--- config.mk ---
export PLATFORM = asap7
export DESIGN_NAME = ami_rsplit
export DESIGN_NICKNAME = d
export VERILOG_FILES = /design/src/rtl/ami_rsplit.sv
export SDC_FILE = /design/constraint.sdc
export NUM_CORES = 1
export LEC_CHECK = 0
export BUFFER_PORTS_ARGS = -buffer_cell BUFx2_ASAP7_75t_R
export CAP_MARGIN = 30
export CORE_MARGIN = 0.75
export CORE_UTILIZATION = 38
export CORNER = BC
export DETAILED_ROUTE_END_ITERATION = 10
export PLACE_DENSITY_LB_ADDON = 0.08
export SLEW_MARGIN = 20
export SYNTH_ARGS = -nofsm -noshare
export SYNTH_HDL_FRONTEND = slang
export SYNTH_SLANG_ARGS = --single-unit
--- constraint.sdc ---
# times in ps, capacitances in fF
create_clock -name usr_clk -period 620 [get_ports usr_clk]
set_clock_uncertainty 15 [all_clocks]
set_input_delay 93 -clock usr_clk [delete_from_list [all_inputs] [get_ports usr_clk]]
set_output_delay 93 -clock usr_clk [all_outputs]
set_load 2 [all_outputs]
--- src/rtl/ami_rsplit.sv ---
// Splits one read descriptor into 4 KB-safe INCR bursts of at most MAX_BL beats and forwards R data.
// AR issue starts the cycle after accept; R path is zero-latency; AR stalls at AMI_OD outstanding bursts.
module ami_rsplit #(
  parameter int AXI_DW = 128,
  parameter int AXI_AW = 32,
  parameter int AXI_IW = 8,
  parameter int AXI_LW = 8,
  parameter int AXI_SW = 3,
  parameter int MAX_BL = 16,
  parameter int AMI_OD = 4,
  parameter int CLW    = 24
) (
  input  logic              usr_clk,
  input  logic              usr_reset_n,
  input  logic              cmd_valid,
  output logic              cmd_ready,
  input  logic [AXI_AW-1:0] cmd_addr,
  input  logic [CLW-1:0]    cmd_beats,
  input  logic [AXI_IW-1:0] cmd_id,
  output logic [AXI_IW-1:0] usr_arid,
  output logic [AXI_AW-1:0] usr_araddr,
  output logic [AXI_LW-1:0] usr_arlen,
  output logic [AXI_SW-1:0] usr_arsize,
  output logic [1:0]        usr_arburst,
  output logic              usr_arvalid,
  input  logic              usr_arready,
  input  logic [AXI_IW-1:0] usr_rid,
  input  logic [AXI_DW-1:0] usr_rdata,
  input  logic [1:0]        usr_rresp,
  input  logic              usr_rlast,
  input  logic              usr_rvalid,
  output logic              usr_rready,
  output logic [AXI_DW-1:0] dat_data,
  output logic              dat_last,
  output logic              dat_valid,
  input  logic              dat_ready,
  output logic              busy,
  output logic              done,
  output logic              err
);

  localparam int BYTES = AXI_DW / 8;
  localparam int BSH   = $clog2(BYTES);
  localparam int OW    = $clog2(AMI_OD + 1);

  typedef enum logic [1:0] {S_IDLE, S_ISSUE, S_WAIT, S_DONE} state_t;

  state_t            state_q, state_d;
  logic [AXI_AW-1:0] addr_q;
  logic [CLW-1:0]    rem_q;
  logic [CLW-1:0]    left_q;
  logic [AXI_IW-1:0] id_q;
  logic [OW-1:0]     out_q, out_n;
  logic              arvalid_q, arvalid_d;
  logic [AXI_LW-1:0] arlen_q;
  logic [AXI_SW-1:0] arsize_q;
  logic [1:0]        arburst_q;
  logic              err_q;

  logic              accept, ar_hs, r_hs, r_end;
  logic [AXI_AW-1:0] cmd_addr_al, addr_n;
  logic [CLW-1:0]    rem_n;
  logic [AXI_LW:0]   cur_beats, first_beats, next_beats;
  logic              unused_rid;

  // Beats allowed from this address: limited by remaining, MAX_BL and the room left in the 4 KB page.
  function automatic logic [AXI_LW:0] burst_beats(input logic [11:0] lo, input logic [CLW-1:0] rem);
    logic [31:0] room;
    logic [31:0] n;
    room = (32'd4096 - {20'd0, lo}) >> BSH;
    n = 32'(rem);
    if (n > 32'(MAX_BL)) n = 32'(MAX_BL);
    if (n > room) n = room;
    return n[AXI_LW:0];
  endfunction

  function automatic logic [AXI_LW-1:0] len_of(input logic [AXI_LW:0] b);
    logic [AXI_LW:0] l;
    l = (b == '0) ? '0 : b - (AXI_LW+1)'(1);
    return l[AXI_LW-1:0];
  endfunction

  assign unused_rid  = ^usr_rid;

  assign cmd_ready   = usr_reset_n & (state_q == S_IDLE);
  assign busy        = (state_q != S_IDLE);
  assign done        = (state_q == S_DONE);
  assign err         = err_q;

  assign usr_rready  = dat_ready & busy;
  assign dat_valid   = usr_rvalid & busy;
  assign dat_data    = usr_rdata;
  assign dat_last    = (left_q == CLW'(1));

  assign usr_arvalid = arvalid_q;
  assign usr_araddr  = addr_q;
  assign usr_arlen   = arlen_q;
  assign usr_arsize  = arsize_q;
  assign usr_arburst = arburst_q;
  assign usr_arid    = id_q;

  assign accept      = cmd_valid & cmd_ready;
  assign ar_hs       = arvalid_q & usr_arready;
  assign r_hs        = usr_rvalid & usr_rready;
  assign r_end       = r_hs & usr_rlast;

  assign cmd_addr_al = cmd_addr & ~AXI_AW'(BYTES - 1);
  assign first_beats = burst_beats(cmd_addr_al[11:0], cmd_beats);
  assign cur_beats   = {1'b0, arlen_q} + (AXI_LW+1)'(1);
  assign addr_n      = addr_q + (AXI_AW'(cur_beats) << BSH);
  assign rem_n       = rem_q - CLW'(cur_beats);
  assign next_beats  = burst_beats(addr_n[11:0], rem_n);

  always_comb begin
    out_n = out_q;
    if (ar_hs && !r_end)      out_n = out_q + OW'(1);
    else if (!ar_hs && r_end) out_n = out_q - OW'(1);
  end

  always_comb begin
    state_d   = state_q;
    arvalid_d = 1'b0;
    case (state_q)
      S_IDLE: begin
        if (accept) begin
          state_d   = (cmd_beats == '0) ? S_DONE : S_ISSUE;
          arvalid_d = (cmd_beats != '0);
        end
      end
      S_ISSUE: begin
        // A presented AR is held until taken; a new one is raised only with room in the outstanding window.
        arvalid_d = arvalid_q;
        if (ar_hs) begin
          arvalid_d = (rem_n != '0) && (out_n < OW'(AMI_OD));
          if (rem_n == '0) state_d = S_WAIT;
        end else if (!arvalid_q) begin
          arvalid_d = (out_n < OW'(AMI_OD));
        end
      end
      S_WAIT: begin
        if (r_hs && (left_q == CLW'(1))) state_d = S_DONE;
      end
      default: state_d = S_IDLE;
    endcase
  end

  always_ff @(posedge usr_clk) begin
    if (!usr_reset_n) begin
      state_q   <= S_IDLE;
      addr_q    <= '0;
      rem_q     <= '0;
      left_q    <= '0;
      id_q      <= '0;
      out_q     <= '0;
      arvalid_q <= 1'b0;
      arlen_q   <= '0;
      arsize_q  <= '0;
      arburst_q <= '0;
      err_q     <= 1'b0;
    end else begin
      state_q   <= state_d;
      arvalid_q <= arvalid_d;
      out_q     <= out_n;
      if (accept) begin
        addr_q    <= cmd_addr_al;
        rem_q     <= cmd_beats;
        left_q    <= cmd_beats;
        id_q      <= cmd_id;
        arlen_q   <= len_of(first_beats);
        arsize_q  <= AXI_SW'(BSH);
        arburst_q <= 2'b01;
        err_q     <= 1'b0;
      end else begin
        if (ar_hs) begin
          addr_q  <= addr_n;
          rem_q   <= rem_n;
          arlen_q <= len_of(next_beats);
        end
        if (r_hs) begin
          left_q <= left_q - CLW'(1);
          if (usr_rresp != 2'b00) err_q <= 1'b1;
        end
      end
    end
  end

endmodule

# Yosys cells after proc, flatten, opt, wreduce, memory -nomap -nowiden
# Index checks and enable logic that the tools add are counted.
# word_totals
output_inout_bits,189
input_bits,209
ff_bits,104
# op_classes
n_lt_le_gt_ge,5
n_bitwise,8
addsub,10
n_eq_ne,8
reduce_logical,20
n_mux,26
# ops
operator,count
$mux 24,6
$mux 32,2
$gt 24x28->1,2
$gt 24x5->1 const B,2
$logic_not 24->1,2
$reduce_bool 24->1,2
$add 32x13->32,1
$mux 8,4
$sub 13x12->14 const A,2
$eq 24x1->1 const B,1
$sub 24x1->24 const B,1
$sub 24x9->24,1
$logic_not 9->1,2
$mux 9,2
$sub 8x1->8 const B,2
$mux 2,5
$add 8x1->9 const B,1
$ne 2x2->1 const B,4
$reduce_bool 2->1,4
$and 1x1->1,7
$mux 3,2
$pmux 2 s3,1
$eq 2x2->1 const B,2
$logic_and 1x1->1,4
12 further kinds,15

# Logic depth before layout (Yosys ltp)
# Gate-level depths: netlist (run 1).
# depth
depth_word,11
depth_mapped,19

# Least setup slack after synthesis (run 1)
# Ideal clock, no wire load.
# synth_path
kind,register to register
start,"register arlen_q[0], in the netlist usr_arlen[0]"
end,"register arlen_q[0], in the netlist usr_arlen[0]"
synth_period_minus_slack_ps,470.4
arrival_time_ps,445.3
setup_slack_ps,149.6
setup_time_ps,10.1
required_time_ps,594.9
stages_incl_launch_ff,19
path_cell_list,DFFHQNx1 BUFx6f XNOR2x2 INVx1 FAx1 INVx1 OA211x2 OR4x1 OA31x2 XOR2x2 AND5x2 AND5x2 AND2x4 AO32x1 AO21x1 BUFx6f AOI211x1 OA211x2 OA211x2
# synth_via
elab_chain_len,10
word_cells_on_any_way,13
cone_classes,add/sub (5); order compare (2); mux (5); reduce/logical (1)
# synth_lines
element,line_no,source
start: declaration,55,logic [AXI_LW-1:0] arlen_q;
start signal: assignment,169,arlen_q <= len_of(first_beats);
start signal: assignment,177,arlen_q <= len_of(next_beats);
$add 8x1->9 *,109,"assign cur_beats = {1'b0, arlen_q} + (AXI_LW+1)'(1);"
$sub 24x9->24,111,assign rem_n = rem_q - CLW'(cur_beats);
$gt 24x5->1,72,if (n > 32'(MAX_BL)) n = 32'(MAX_BL);
$mux 24,72,
$gt 24x28->1,73,if (n > room) n = room;
$mux 9 *,73,
$sub 8x1->8 or $logic_not 9->1 (tied branches),79,l = (b == '0) ? '0 : b - (AXI_LW+1)'(1);
$mux 8 *,79,
$mux 8 *,174,if (ar_hs) begin
$mux 8 *,164,if (accept) begin
# Mark *: on every way between the ends. The rest lies on a longest branch, timed or not. The select of a mux whose other input is x is not followed.
# A chain may end at the register's enable or synchronous reset.

# Worst setup path after layout (run 1)
# layout_path
start,"register arlen_q[0], in the netlist usr_arlen[0]"
end,"register arlen_q[1], in the netlist usr_arlen[1]"
# The elaborated chain is that of the path after synthesis.

==> results of run 1 <==
[layout by cell type, fill, tap and decap left out, types with 3 or more instances in the layout]
cell and count:
NOR2x1 23, BUFx4 9, OR2x2 15, DFFHQNx1 96
AND4x2 5, AO32x1 21, TIELOx1 11, BUFx2 118
AND5x1 4, FAx1 4, AND3x1 78, NOR3x1 3
NAND2x1 34, OR3x1 27, AOI211x1 3, INVx1 87
AO22x1 4, OR5x1 8, OA211x2 56, OR4x1 15
AND2x2 67, XOR2x2 4, AOI21x1 18, OA21x2 50
AND4x1 14, OAI21x1 11, XNOR2x2 56, BUFx3 5
AO21x1 86
[flip-flops by register name (all words and copies together) (netlist names), 2 cells and up]
register    flops
out_q           3
rem_q          24
usr_arlen       4
usr_araddr     28
usr_arid        8
left_q         24
state_q         2
[layout make-up]
class | instances | area share [%]
multi-input cells | 628 | 58.7
flip-flops and latches | 96 | 24.5
repair buffers | 123 | 7.91
inverters | 88 | 3.38
well taps | 126 | 3.21
clock buffers | 13 | 1.70
tie cells | 11 | 0.421
clock inverters | 2 | 0.166
[Yosys cell counts (5+ instances only)]
library cell | n | area, um^2
OR2x2 | 15 | 1.31
AO32x1 | 21 | 2.45
AOI21x1 | 18 | 2.10
OA21x2 | 50 | 5.10
AO21x1 | 86 | 7.52
NOR2x1 | 23 | 2.01
XNOR2x2 | 56 | 8.98
OR4x1 | 15 | 1.53
DFFHQNx1 | 96 | 28.0
OAI21x1 | 11 | 1.28
AND4x2 | 5 | 0.583
AND4x1 | 14 | 1.43
AND3x1 | 78 | 6.82
BUFx2 | 187 | 13.6
INVx1 | 87 | 3.81
OR3x1 | 27 | 2.36
OA211x2 | 56 | 6.53
AND2x2 | 67 | 5.86
OR5x1 | 8 | 0.933
NAND2x1 | 35 | 3.06
BUFx6f | 5 | 0.729
[metal layers]
metal	vias up	global-route usage (%)
M6	0	0.327
M7	-	0
M3	440	16.7
M2	4549	22.2
M5	42	3.05
M1	3215	-
M4	257	2.07
[stage by stage]
| stage | hold slack (ps) | cells | utilization (%) | total power (W) | area (um^2) |
|---|---|---|---|---|---|
| after floorplan | 32.8 | 1020 | - | 0.000614 | 114 |
| after global placement | 32.7 | 1072 | 38.2 | 0.000633 | 112 |
| after detailed placement | 32.0 | 1072 | 38.2 | 0.000632 | 112 |
| after CTS | 33.7 | 1087 | 38.9 | 0.000798 | 114 |
| after global routing | 34.3 | 1087 | 38.9 | 0.000821 | 114 |
| final | 33.9 | 1087 | 38.9 | 0.000794 | 114 |
[power by group through the flow]
| stage | registers, W | logic (W) | clock network (W) |
|---|---|---|---|
| final | 0.000287 | 0.000336 | 0.000171 |
| after global routing | 0.000289 | 0.000352 | 0.000179 |
| after CTS | 0.000287 | 0.000337 | 0.000174 |
| after detailed placement | 0.000297 | 0.000336 | 0 |
| after global placement | 0.000297 | 0.000336 | 0 |
| after floorplan | 0.000289 | 0.000324 | 0 |
[how the worst min path moves through the flow]
| stage | startpoint | endpoint | slack, ps |
|---|---|---|---|
| floorplan | left_q[11] | left_q[11] | 33 |
| global placement | usr_arburst[0] | usr_arburst[0] | 33 |
| detailed placement | usr_arburst[0] | usr_arburst[0] | 32 |
| CTS | usr_arburst[0] | usr_arburst[0] | 34 |
| global route | cmd_id[1] | usr_arid[1] | 34 |
| finish | usr_arburst[0] | usr_arburst[0] | 34 |
[worst reg2reg max path, delay by kind of cell, from the launching register on]
| family | cells | stage delay [ps] |
|---|---|---|
| fa+ha+maj | 1 | 29 |
| flops | 1 | 66 |
| compound gates | 8 | 233 |
| buf+inv | 1 | 20 |
| simple gates | 5 | 174 |
[cell families after synthesis]
| kind of cell | Yosys count |
|---|---|
| AOI/OAI and AO/OA | 258 |
| xor gates and xnor gates | 63 |
| adders and majority gates | 6 |
| buffers and inverters | 285 |
| DFF | 96 |
| other | 1 |
| and+or+nand+nor | 301 |
==> reports/results.tsv, run 1 <==
stage	metric	value	unit
worst_setup_path	arrival time at the worst endpoint	572	ps
synthesis	simple-gate portion of the synthesized area	24.8	%
cts	post-CTS setup buffer count	0	
floorplan	Core ar.	294	um^2
synthesis	Compound-Gate Fraction of Synth Area	24.2	%
placement	Port Buffers	118	
worst_setup_path	crit path buf inv count	1	
worst_setup_path	crit path launch	usr_arlen[0]	
synthesis	largest family of logic cells by synthesized area	simple AND/OR/NAND/NOR gates	
cts	Worst-path clk slew	24	ps
timing	final setup margin	84.2	ps
worst_setup_path	CP endpoint	usr_arlen[1]	
synthesis	Synth Flop Type	DFFHQNx1	
floorplan	row cnt	63	
timing	crit path time final	536	ps
synthesis	Post-Syn Instances	1010	
placement	gpl congestion	0.547	
power	Pwr Density	6950	nW/um^2
route	initial DRC count	186	
power	Max VDD drop	0.00141	V
route	Routed WL per cell	2.48	um
timing	RSZ-0062 raised after global routing	false	
power	Psw	0.000278	W
timing	Slew headroom	49.5	%
route	Pre-Repair DR Iteration Count	4	
cts	CTS Buf Count	9	
power	switching portion of total power	35.0	%
route	Top Layer Used	M6	
route	via count	8503	
worst_setup_path	CP dominant cell by count	AO21x1	
worst_setup_path	kind of critical path	flop to flop	
cells_and_area	Area Growth Syn to Fin	0.423	%
hold_path	min-delay worst type	flop to flop	
worst_setup_path	Worst path top cell family by delay	compound AO/OA/AOI/OAI gates	
synthesis	adder-cell area share of the yosys netlist	0.948	%
timing	Slew Limit Fails	0	
timing	achievable frequency	1870	MHz
power	Lkg Pwr	76.5	nW
synthesis	post-synthesis xor/xnor area fraction	8.92	%
floorplan	die area	354	um^2
worst_setup_path	FF-to-FF End	usr_arlen[1]	
route	drt total wl	2690	um
worst_setup_path	CP max stage delay	66	ps
worst_setup_path	worst r2r src	usr_arlen[0]	
grt	vias in the first global route	7595	
synthesis	register area share after synthesis	24.6	%
timing	final hold vios	0	
route	Vias/cell	7.82	
route	DRT M2 WL	1180	um
worst_setup_path	CP Data Required Time	656	ps
grt	GRT Total Usage	9.02	%
cts	# hold bufs at CTS	0	
power	Comb power frac	42.3	%
worst_setup_path	Levels on crit path	15	
synthesis	Syn Std Cell Area	114	um^2
worst_setup_path	Slowest-stage cell, CP	DFFHQNx1	
worst_setup_path	CP Launch Type	flop	
power	P_int	0.000516	W
cts	clk sinks	96	
synthesis	#FFs+latches synth	96	
cts	worst-case clock buffer depth	2	
run_status	outcome	completed	
cts	Root Driver	BUFx4	
worst_setup_path	Critical Path End Type	flop	
worst_setup_path	worst-path maximum fanout	12	
timing	Tcrit/Tclk final	86.4	%
worst_setup_path	reg2reg path depth	15	
synthesis	FFs w/ async S/R, synth	0	%
placement	worst slack, placed	77.9	ps
timing	final setup fails	0	
synthesis	Ys Warns	1	
grt	first-pass GRT wire length	4010	um
power	Flop pwr share	36.2	%
floorplan	Die X	18.8	um
cells_and_area	register area	28.0	um^2
synthesis	mean post-synth cell area	0.113	um^2
power	Clk pwr share	21.5	%
route	WL M3	1190	um
flow_run	max cap viols	0	
floorplan	die extent in y	18.8	um
cts	Resize count post-CTS	0	
cells_and_area	multi-input logic area	67.1	um^2
cts	H-tree depth reported by CTS	3	
floorplan	I/O pin count	398	
worst_setup_path	r2r setup slk	84	ps
timing	worst-margin pin slew	162	ps
cells_and_area	fill cell count	1586	
timing	setup TNS	0	ps
placement	DP Wirelength	1920	um
grt	grt ovf	0	
worst_setup_path	critical path cell sequence	OR3x1, NAND2x1, FAx1, INVx1, NAND3x2, AO21x1, AO21x1, AOI22x1, AND5x2, AND2x4, AO32x1, AO21x1, AOI211x1, OA211x2, OA211x2	
cells_and_area	Net count, final	1170	
cells_and_area	ratio of cells with drive above 1 in the final layout	42.2	%
floorplan	Starting Density	38.7	%
cts	Worst-Skew Late Latency	51	ps
hold_path	worst hold stages	2	
route	M4 Routed Length	192	um
synthesis	Yosys cell types	44	
cts	CTS tree	done	
grt	largest net degree at the start of global routing	75	
route	antenna-violating nets left	0	
cells_and_area	ant diodes	0	
route	DRC viols	0	
No activity file was read; power rests on OpenSTA's default activity.
==> run 2: changes to the inputs <==
Settings changed: CTS_BUF_LIST set to BUFx2_ASAP7_75t_R.
==> run 2 against run 1 <==
Against the previous run: via count down 0.47%; combinational power barely moved; count of clock-buffer cells in the layout decreased by 4; cell count unchanged; critical path depth unchanged; flip-flop and latch count is the same.
==> reports/results.tsv, run 2 (synthesized netlist as in run 1, its figures left out) <==
stage	metric	value	unit
cells_and_area	commonest non-fill, non-tap cell in the layout	BUFx2	
timing	RSZ-0062 raised after global routing	false	
timing	Slew headroom	48.9	%
cts	CTS Buf Count	9	
timing	Tcrit/Tclk final	87.0	%
worst_setup_path	worst-path maximum fanout	12	
cells_and_area	most frequent cells in the layout	BUFx2 (127), DFFHQNx1 (96), INVx1 (87), AO21x1 (86), AND3x1 (78)	
timing	crit path time final	539	ps
worst_setup_path	CP Data Required Time	659	ps
power	Pwr Density	6490	nW/um^2
cts	worst-case clock buffer depth	2	
worst_setup_path	reg2reg path depth	15	
cts	Worst-path clk slew	38	ps
cts	CTS tree	done	
floorplan	Core ar.	294	um^2
worst_setup_path	CP dominant cell by count	AO21x1	
route	Pre-Repair DR Iteration Count	4	
power	Lkg Pwr	75.4	nW
worst_setup_path	crit path buf inv count	1	
cells_and_area	Largest register FFs	28	
placement	Port Buffers	118	
power	Comb power frac	45.7	%
worst_setup_path	critical path cell sequence	OR3x1, NAND2x1, FAx1, INVx1, NAND3x2, AO21x1, AO21x1, AOI22x1, AND5x2, AND2x4, AO32x1, AO21x1, AOI211x1, OA211x2, OA211x2	
route	antenna-violating nets left	0	
grt	grt ovf	0	
cts	Root Driver	BUFx2	
placement	Placed Cells	1072	
route	drt total wl	2690	um
power	P_int	0.000458	W
floorplan	die area	354	um^2
cts	post-CTS setup buffer count	0	
cells_and_area	Net count, final	1170	
floorplan	Starting Density	38.7	%
cts	H-tree depth reported by CTS	3	
hold_path	worst hold stages	2	
cts	clk sinks	96	
worst_setup_path	arrival time at the worst endpoint	578	ps
run_status	outcome	completed	
floorplan	die extent in y	18.8	um
cells_and_area	Layout Cells excl Fill	1087	
route	Vias/cell	7.79	
grt	first-pass GRT wire length	4020	um
route	M4 Routed Length	195	um
timing	Slew Limit Fails	0	
floorplan	row cnt	63	
route	DRC viols	0	
timing	setup TNS	0	ps
floorplan	I/O pin count	398	
timing	achievable frequency	1850	MHz
floorplan	Die X	18.8	um
route	DRT M2 WL	1180	um
cts	Resize count post-CTS	0	
placement	DP Wirelength	1920	um
route	Routed WL per cell	2.48	um
worst_setup_path	Levels on crit path	15	
grt	largest net degree at the start of global routing	75	
power	Psw	0.000278	W
power	Flop pwr share	39.1	%
worst_setup_path	Slowest-stage cell, CP	DFFHQNx1	
cells_and_area	ratio of cells with drive above 1 in the final layout	42.2	%
route	via count	8463	
worst_setup_path	Critical Path End Type	flop	
grt	GRT Total Usage	9.03	%
power	Max VDD drop	0.00125	V
worst_setup_path	Worst path top cell family by delay	compound AO/OA/AOI/OAI gates	
cells_and_area	Area Growth Syn to Fin	-0.474	%
route	WL M3	1190	um
cts	# hold bufs at CTS	0	
timing	final hold vios	0	
timing	worst-margin pin slew	163	ps
cts	Worst-Skew Late Latency	54	ps
power	Clk pwr share	15.2	%
worst_setup_path	CP Launch Type	flop	
placement	gpl congestion	0.547	
worst_setup_path	CP max stage delay	69	ps
flow_run	max cap viols	0	
grt	vias in the first global route	7608	
cells_and_area	ant diodes	0	
route	initial DRC count	168	
power	switching portion of total power	37.8	%
worst_setup_path	kind of critical path	flop to flop	
timing	final setup fails	0	
hold_path	min-delay worst type	input pin to flop	
## run 2: through the flow
| stage | worst slack [ps] | power (W) | util [%] | instance area [um^2] | hold WS (ps) |
|---|---|---|---|---|---|
| finish | 80.7 | 0.000736 | 38.5 | 113 | 34.2 |
| floorplan | 150 | 0.000614 | - | 114 | 32.8 |
| global route | 63.3 | 0.000763 | 38.5 | 113 | 29.3 |
| detailed placement | 77.9 | 0.000632 | 38.2 | 112 | 32.0 |
| CTS | 82.8 | 0.000739 | 38.5 | 113 | 32.5 |
| global placement | 79.5 | 0.000633 | 38.2 | 112 | 32.7 |
## run 2: layout make-up
class / count / area [um^2]
fillers: 1588 / 181
tie cells: 11 / 0.481
inverters: 88 / 3.86
flip-flops and latches: 96 / 28.0
clock buffers: 9 / 0.656
repair buffers: 123 / 9.04
multi-input cells: 628 / 67.1
clock inverters: 6 / 0.452
well taps: 126 / 3.67
## run 2: worst register-to-register path, delay by kind of cell (launching register included)
kind                       cells  stage delay, ps
buffers and inverters          1              20
adders and majority gates      1              29
DFF                            1              69
AOI/OAI and AO/OA              8             233
and+or+nand+nor                5             175
## run 2: final timing paths
check	start	to	slack (ps)
worst min register to register	usr_arburst[0]	usr_arburst[0]	35
worst min-delay path	cmd_id[1]	usr_arid[1]	34
worst max-delay path	usr_arlen[0]	usr_arlen[1]	81
worst max register to register	usr_arlen[0]	usr_arlen[1]	81
## run 2: layer usage
layer	share of wire, %	GRT usage [%]
M6	0.15	0.327
M2	44	22.2
M5	4.7	3.05
M3	44	16.7
M7	0	0
M4	7.2	2.07
## run 2: power groups by stage
stage               sequential, W  combinational [W]  clock [W]
detailed placement       0.000297           0.000336          0
finish                   0.000288           0.000336   0.000112
floorplan                0.000289           0.000324          0
global route             0.000290           0.000352   0.000121
CTS                      0.000288           0.000337   0.000115
global placement         0.000297           0.000336          0
==> run 3: changes to the inputs <==
Settings changed: ABC_AREA set to 1.
==> run 3 against run 2 <==
Against the previous run: utilization rose by 0.70 points; synthesized cell count is 7.8% higher; die area rose by 5.2%; worst setup slack got worse by 5.8 ps; register-to-register slack lost 6 ps; sequential share of layout area fell by 1.8 points; via count grew 1.5%; global-route usage barely moved; non-clock buffer count rose by 2; critical path type unchanged; critical endpoint is now usr_arlen[0]; largest power group unchanged; highest routed layer unchanged.
==> reports/results.tsv, run 3 <==
stage	metric	value	unit
timing	RSZ-0062 raised after global routing	false	
synthesis	Post-Syn Instances	1089	
floorplan	row cnt	65	
placement	gpl congestion	0.541	
worst_setup_path	reg2reg path depth	23	
synthesis	post-synthesis xor/xnor area fraction	6.43	%
hold_path	worst hold stages	2	
cts	# hold bufs at CTS	0	
floorplan	Die X	19.3	um
worst_setup_path	crit path buf inv count	0	
timing	final hold vios	0	
floorplan	die area	372	um^2
run_status	outcome	completed	
route	DRC viols	0	
cts	H-tree depth reported by CTS	3	
synthesis	Syn Std Cell Area	120	um^2
grt	GRT Total Usage	9.05	%
worst_setup_path	CP Launch Type	flop	
synthesis	synth cell count leaders	BUFx2 (172), INVx1 (137), NAND2x1 (99), OA21x2 (99), DFFHQNx1 (96)	
cts	Root Driver	BUFx2	
cts	Worst-path clk slew	40	ps
flow_run	max cap viols	0	
synthesis	largest family of logic cells by synthesized area	simple AND/OR/NAND/NOR gates	
timing	worst-margin pin slew	198	ps
power	Max VDD drop	0.00158	V
route	Pre-Repair DR Iteration Count	4	
worst_setup_path	worst-path maximum fanout	9	
synthesis	FFs w/ async S/R, synth	0	%
cts	worst-case clock buffer depth	2	
worst_setup_path	kind of critical path	flop to flop	
grt	vias in the first global route	7979	
timing	achievable frequency	1830	MHz
timing	hold_ws	29.7	ps
worst_setup_path	critical path cell sequence	XOR2x2, FAx1, FAx1, NOR2x2, AOI21x1, NAND2x2, AOI21x1, XOR2x1, NAND3x2, NOR2x2, NAND2x1, NOR2x2, NAND3x1, NAND2x1, OAI21x1, OAI21x1, NOR2x1, NOR2x2, NAND2x2, NOR2x2, AOI21x1, NAND2x1, AOI21x1	
route	via count	8593	
cts	CTS Buf Count	9	
synthesis	Yosys top cell by area	DFFHQNx1	
floorplan	Core ar.	312	um^2
route	drt total wl	2750	um
hold_path	min-delay worst type	flop to flop	
worst_setup_path	Slowest-stage cell, CP	DFFHQNx1	
grt	first-pass GRT wire length	4200	um
floorplan	Starting Density	38.6	%
cells_and_area	Largest register FFs	28	
timing	final setup fails	0	
worst_setup_path	r2r setup slk	75	ps
cts	CTS tree	done	
power	total chip power	0.000766	W
synthesis	mean post-synth cell area	0.110	um^2
synthesis	Yosys cell types	40	
synthesis	Synth Flop Type	DFFHQNx1	
worst_setup_path	arrival time at the worst endpoint	574	ps
worst_setup_path	FF-to-FF End	usr_arlen[0]	
cells_and_area	Net count, final	1271	
cts	clk sinks	96	
worst_setup_path	CP dominant cell by count	NOR2x2	
floorplan	die extent in y	19.3	um
power	Lkg Pwr	79.5	nW
route	antenna-violating nets left	0	
cells_and_area	commonest non-fill, non-tap cell in the layout	INVx1	
synthesis	most frequent cell after synthesis	BUFx2	
cells_and_area	Area Growth Syn to Fin	1.75	%
synthesis	#FFs+latches synth	96	
synthesis	register area share after synthesis	23.3	%
timing	crit path time final	545	ps
synthesis	simple-gate portion of the synthesized area	27.4	%
route	initial DRC count	135	
placement	DP Wirelength	2090	um
cts	Worst-Skew Late Latency	55	ps
synthesis	largest cells by area after synthesis	DFFHQNx1 (23%), BUFx2 (10%), OA21x2 (8.4%)	
synthesis	adder-cell area share of the yosys netlist	0.897	%
floorplan	I/O pin count	398	
cells_and_area	ant diodes	0	
timing	setup TNS	0	ps
synthesis	Compound-Gate Fraction of Synth Area	26.0	%
hold_path	worst min-delay path startpoint	usr_arid[1]	
cts	Resize count post-CTS	0	
worst_setup_path	CP Data Required Time	649	ps
worst_setup_path	worst r2r src	usr_arlen[1]	
grt	grt ovf	0	
placement	Port Buffers	118	
cts	post-CTS setup buffer count	0	
worst_setup_path	CP max stage delay	56	ps
synthesis	Ys Warns	1	
timing	Tcrit/Tclk final	87.9	%
timing	Slew Limit Fails	0	
power	Pwr Density	6260	nW/um^2
grt	largest net degree at the start of global routing	41	
worst_setup_path	Critical Path End Type	flop	
timing	Slew headroom	38.3	%
synthesis	share of the synthesized area in the top cell type	23.3	%
hold_path	Hold Crit Endpoint	usr_arid[1]	
worst_setup_path	Worst path top cell family by delay	simple AND/OR/NAND/NOR gates	
cells_and_area	ratio of cells with drive above 1 in the final layout	34.7	%
cells_and_area	most frequent cells in the layout	INVx1 (137), BUFx2 (127), NAND2x1 (99), OA21x2 (99), DFFHQNx1 (96)	
route	Routed WL per cell	2.30	um
route	Vias/cell	7.20	
cells_and_area	fill cell count	1688	
-- run 3: cell count changes after synthesis, moves of 39 or more --
cell	previous run	this run
NAND2x1	35	99
OA211x2	56	4
INVx1	87	137
OA21x2	50	99
NOR2x1	23	70
XNOR2x2	56	12
AND3x1	78	36
AOI21x1	18	57
-- run 3: power by group --
| part | switching (W) | internal [W] | leakage [nW] |
|---|---|---|---|
| registers | 0.0000183 | 0.000257 | 15.7 |
| clock network | 0.0000946 | 0.0000292 | 0.895 |
| logic | 0.000212 | 0.000155 | 62.9 |
| total | 0.000325 | 0.000441 | 79.5 |
-- run 3: cell type report --
type                    count  area, um^2  share of cell area, %
repair buffers            125        9.21                   7.53
multi-input cells         676        73.0                   59.7
well taps                 130        3.79                   3.10
tie cells                  11       0.481                  0.393
inverters                 139        6.11                   4.99
clock inverters             7        1.08                  0.882
flip-flops and latches     96        28.0                   22.9
clock buffers               9       0.656                  0.536
-- run 3: worst max path at each step --
stage / startpoint / endpoint / slack, ps / cells past startpoint
after floorplan: usr_arlen[1] / usr_arlen[0] / 124 / 23
after global placement: usr_arlen[1] / usr_arlen[1] / 80 / 23
after global routing: usr_arlen[1] / usr_arlen[0] / 49 / 23
after detailed placement: usr_arlen[1] / usr_arlen[1] / 79 / 23
after CTS: usr_arlen[1] / usr_arlen[0] / 75 / 23
final: usr_arlen[1] / usr_arlen[0] / 75 / 23
-- run 3: worst reg2reg max path, delay by kind of cell, from the launching register on --
kind | cells | stage delay (ps)
AO/OA/AOI/OAI | 6 | 125
XOR/XNOR | 2 | 60
adder cells (fa/ha/maj) | 2 | 65
flip-flops | 1 | 56
AND/OR/NAND/NOR | 13 | 213
-- run 3: routing by layer --
| layer | GRT usage, % | share of wire (%) | vias to the layer above | wire [um] |
|---|---|---|---|---|
| M2 | 20.8 | 42 | 4577 | 1150 |
| M5 | 2.08 | 3.9 | 80 | 106 |
| M4 | 2.73 | 6.6 | 240 | 182 |
| M3 | 18.0 | 47 | 318 | 1290 |
| M1 | - | - | 3378 | - |
| M6 | 0.782 | 0.55 | 0 | 15 |
| M7 | 0 | 0 | - | 0 |
-- run 3: logic make-up after synthesis --
group / count (synthesis)
xor gates and xnor gates: 48
adders and majority gates: 6
other: 1
AOI/OAI and AO/OA: 291
buffers and inverters: 316
DFF: 96
and+or+nand+nor: 331
-- run 3: stage by stage --
stage | cells | area [um^2] | setup WS, ps | util, %
after floorplan | 1099 | 121 | 124 | -
after global placement | 1177 | 121 | 79.5 | 38.7
after detailed placement | 1177 | 121 | 78.6 | 38.7
after CTS | 1193 | 122 | 74.9 | 39.2
after global routing | 1193 | 122 | 48.9 | 39.2
final | 1193 | 122 | 74.9 | 39.2
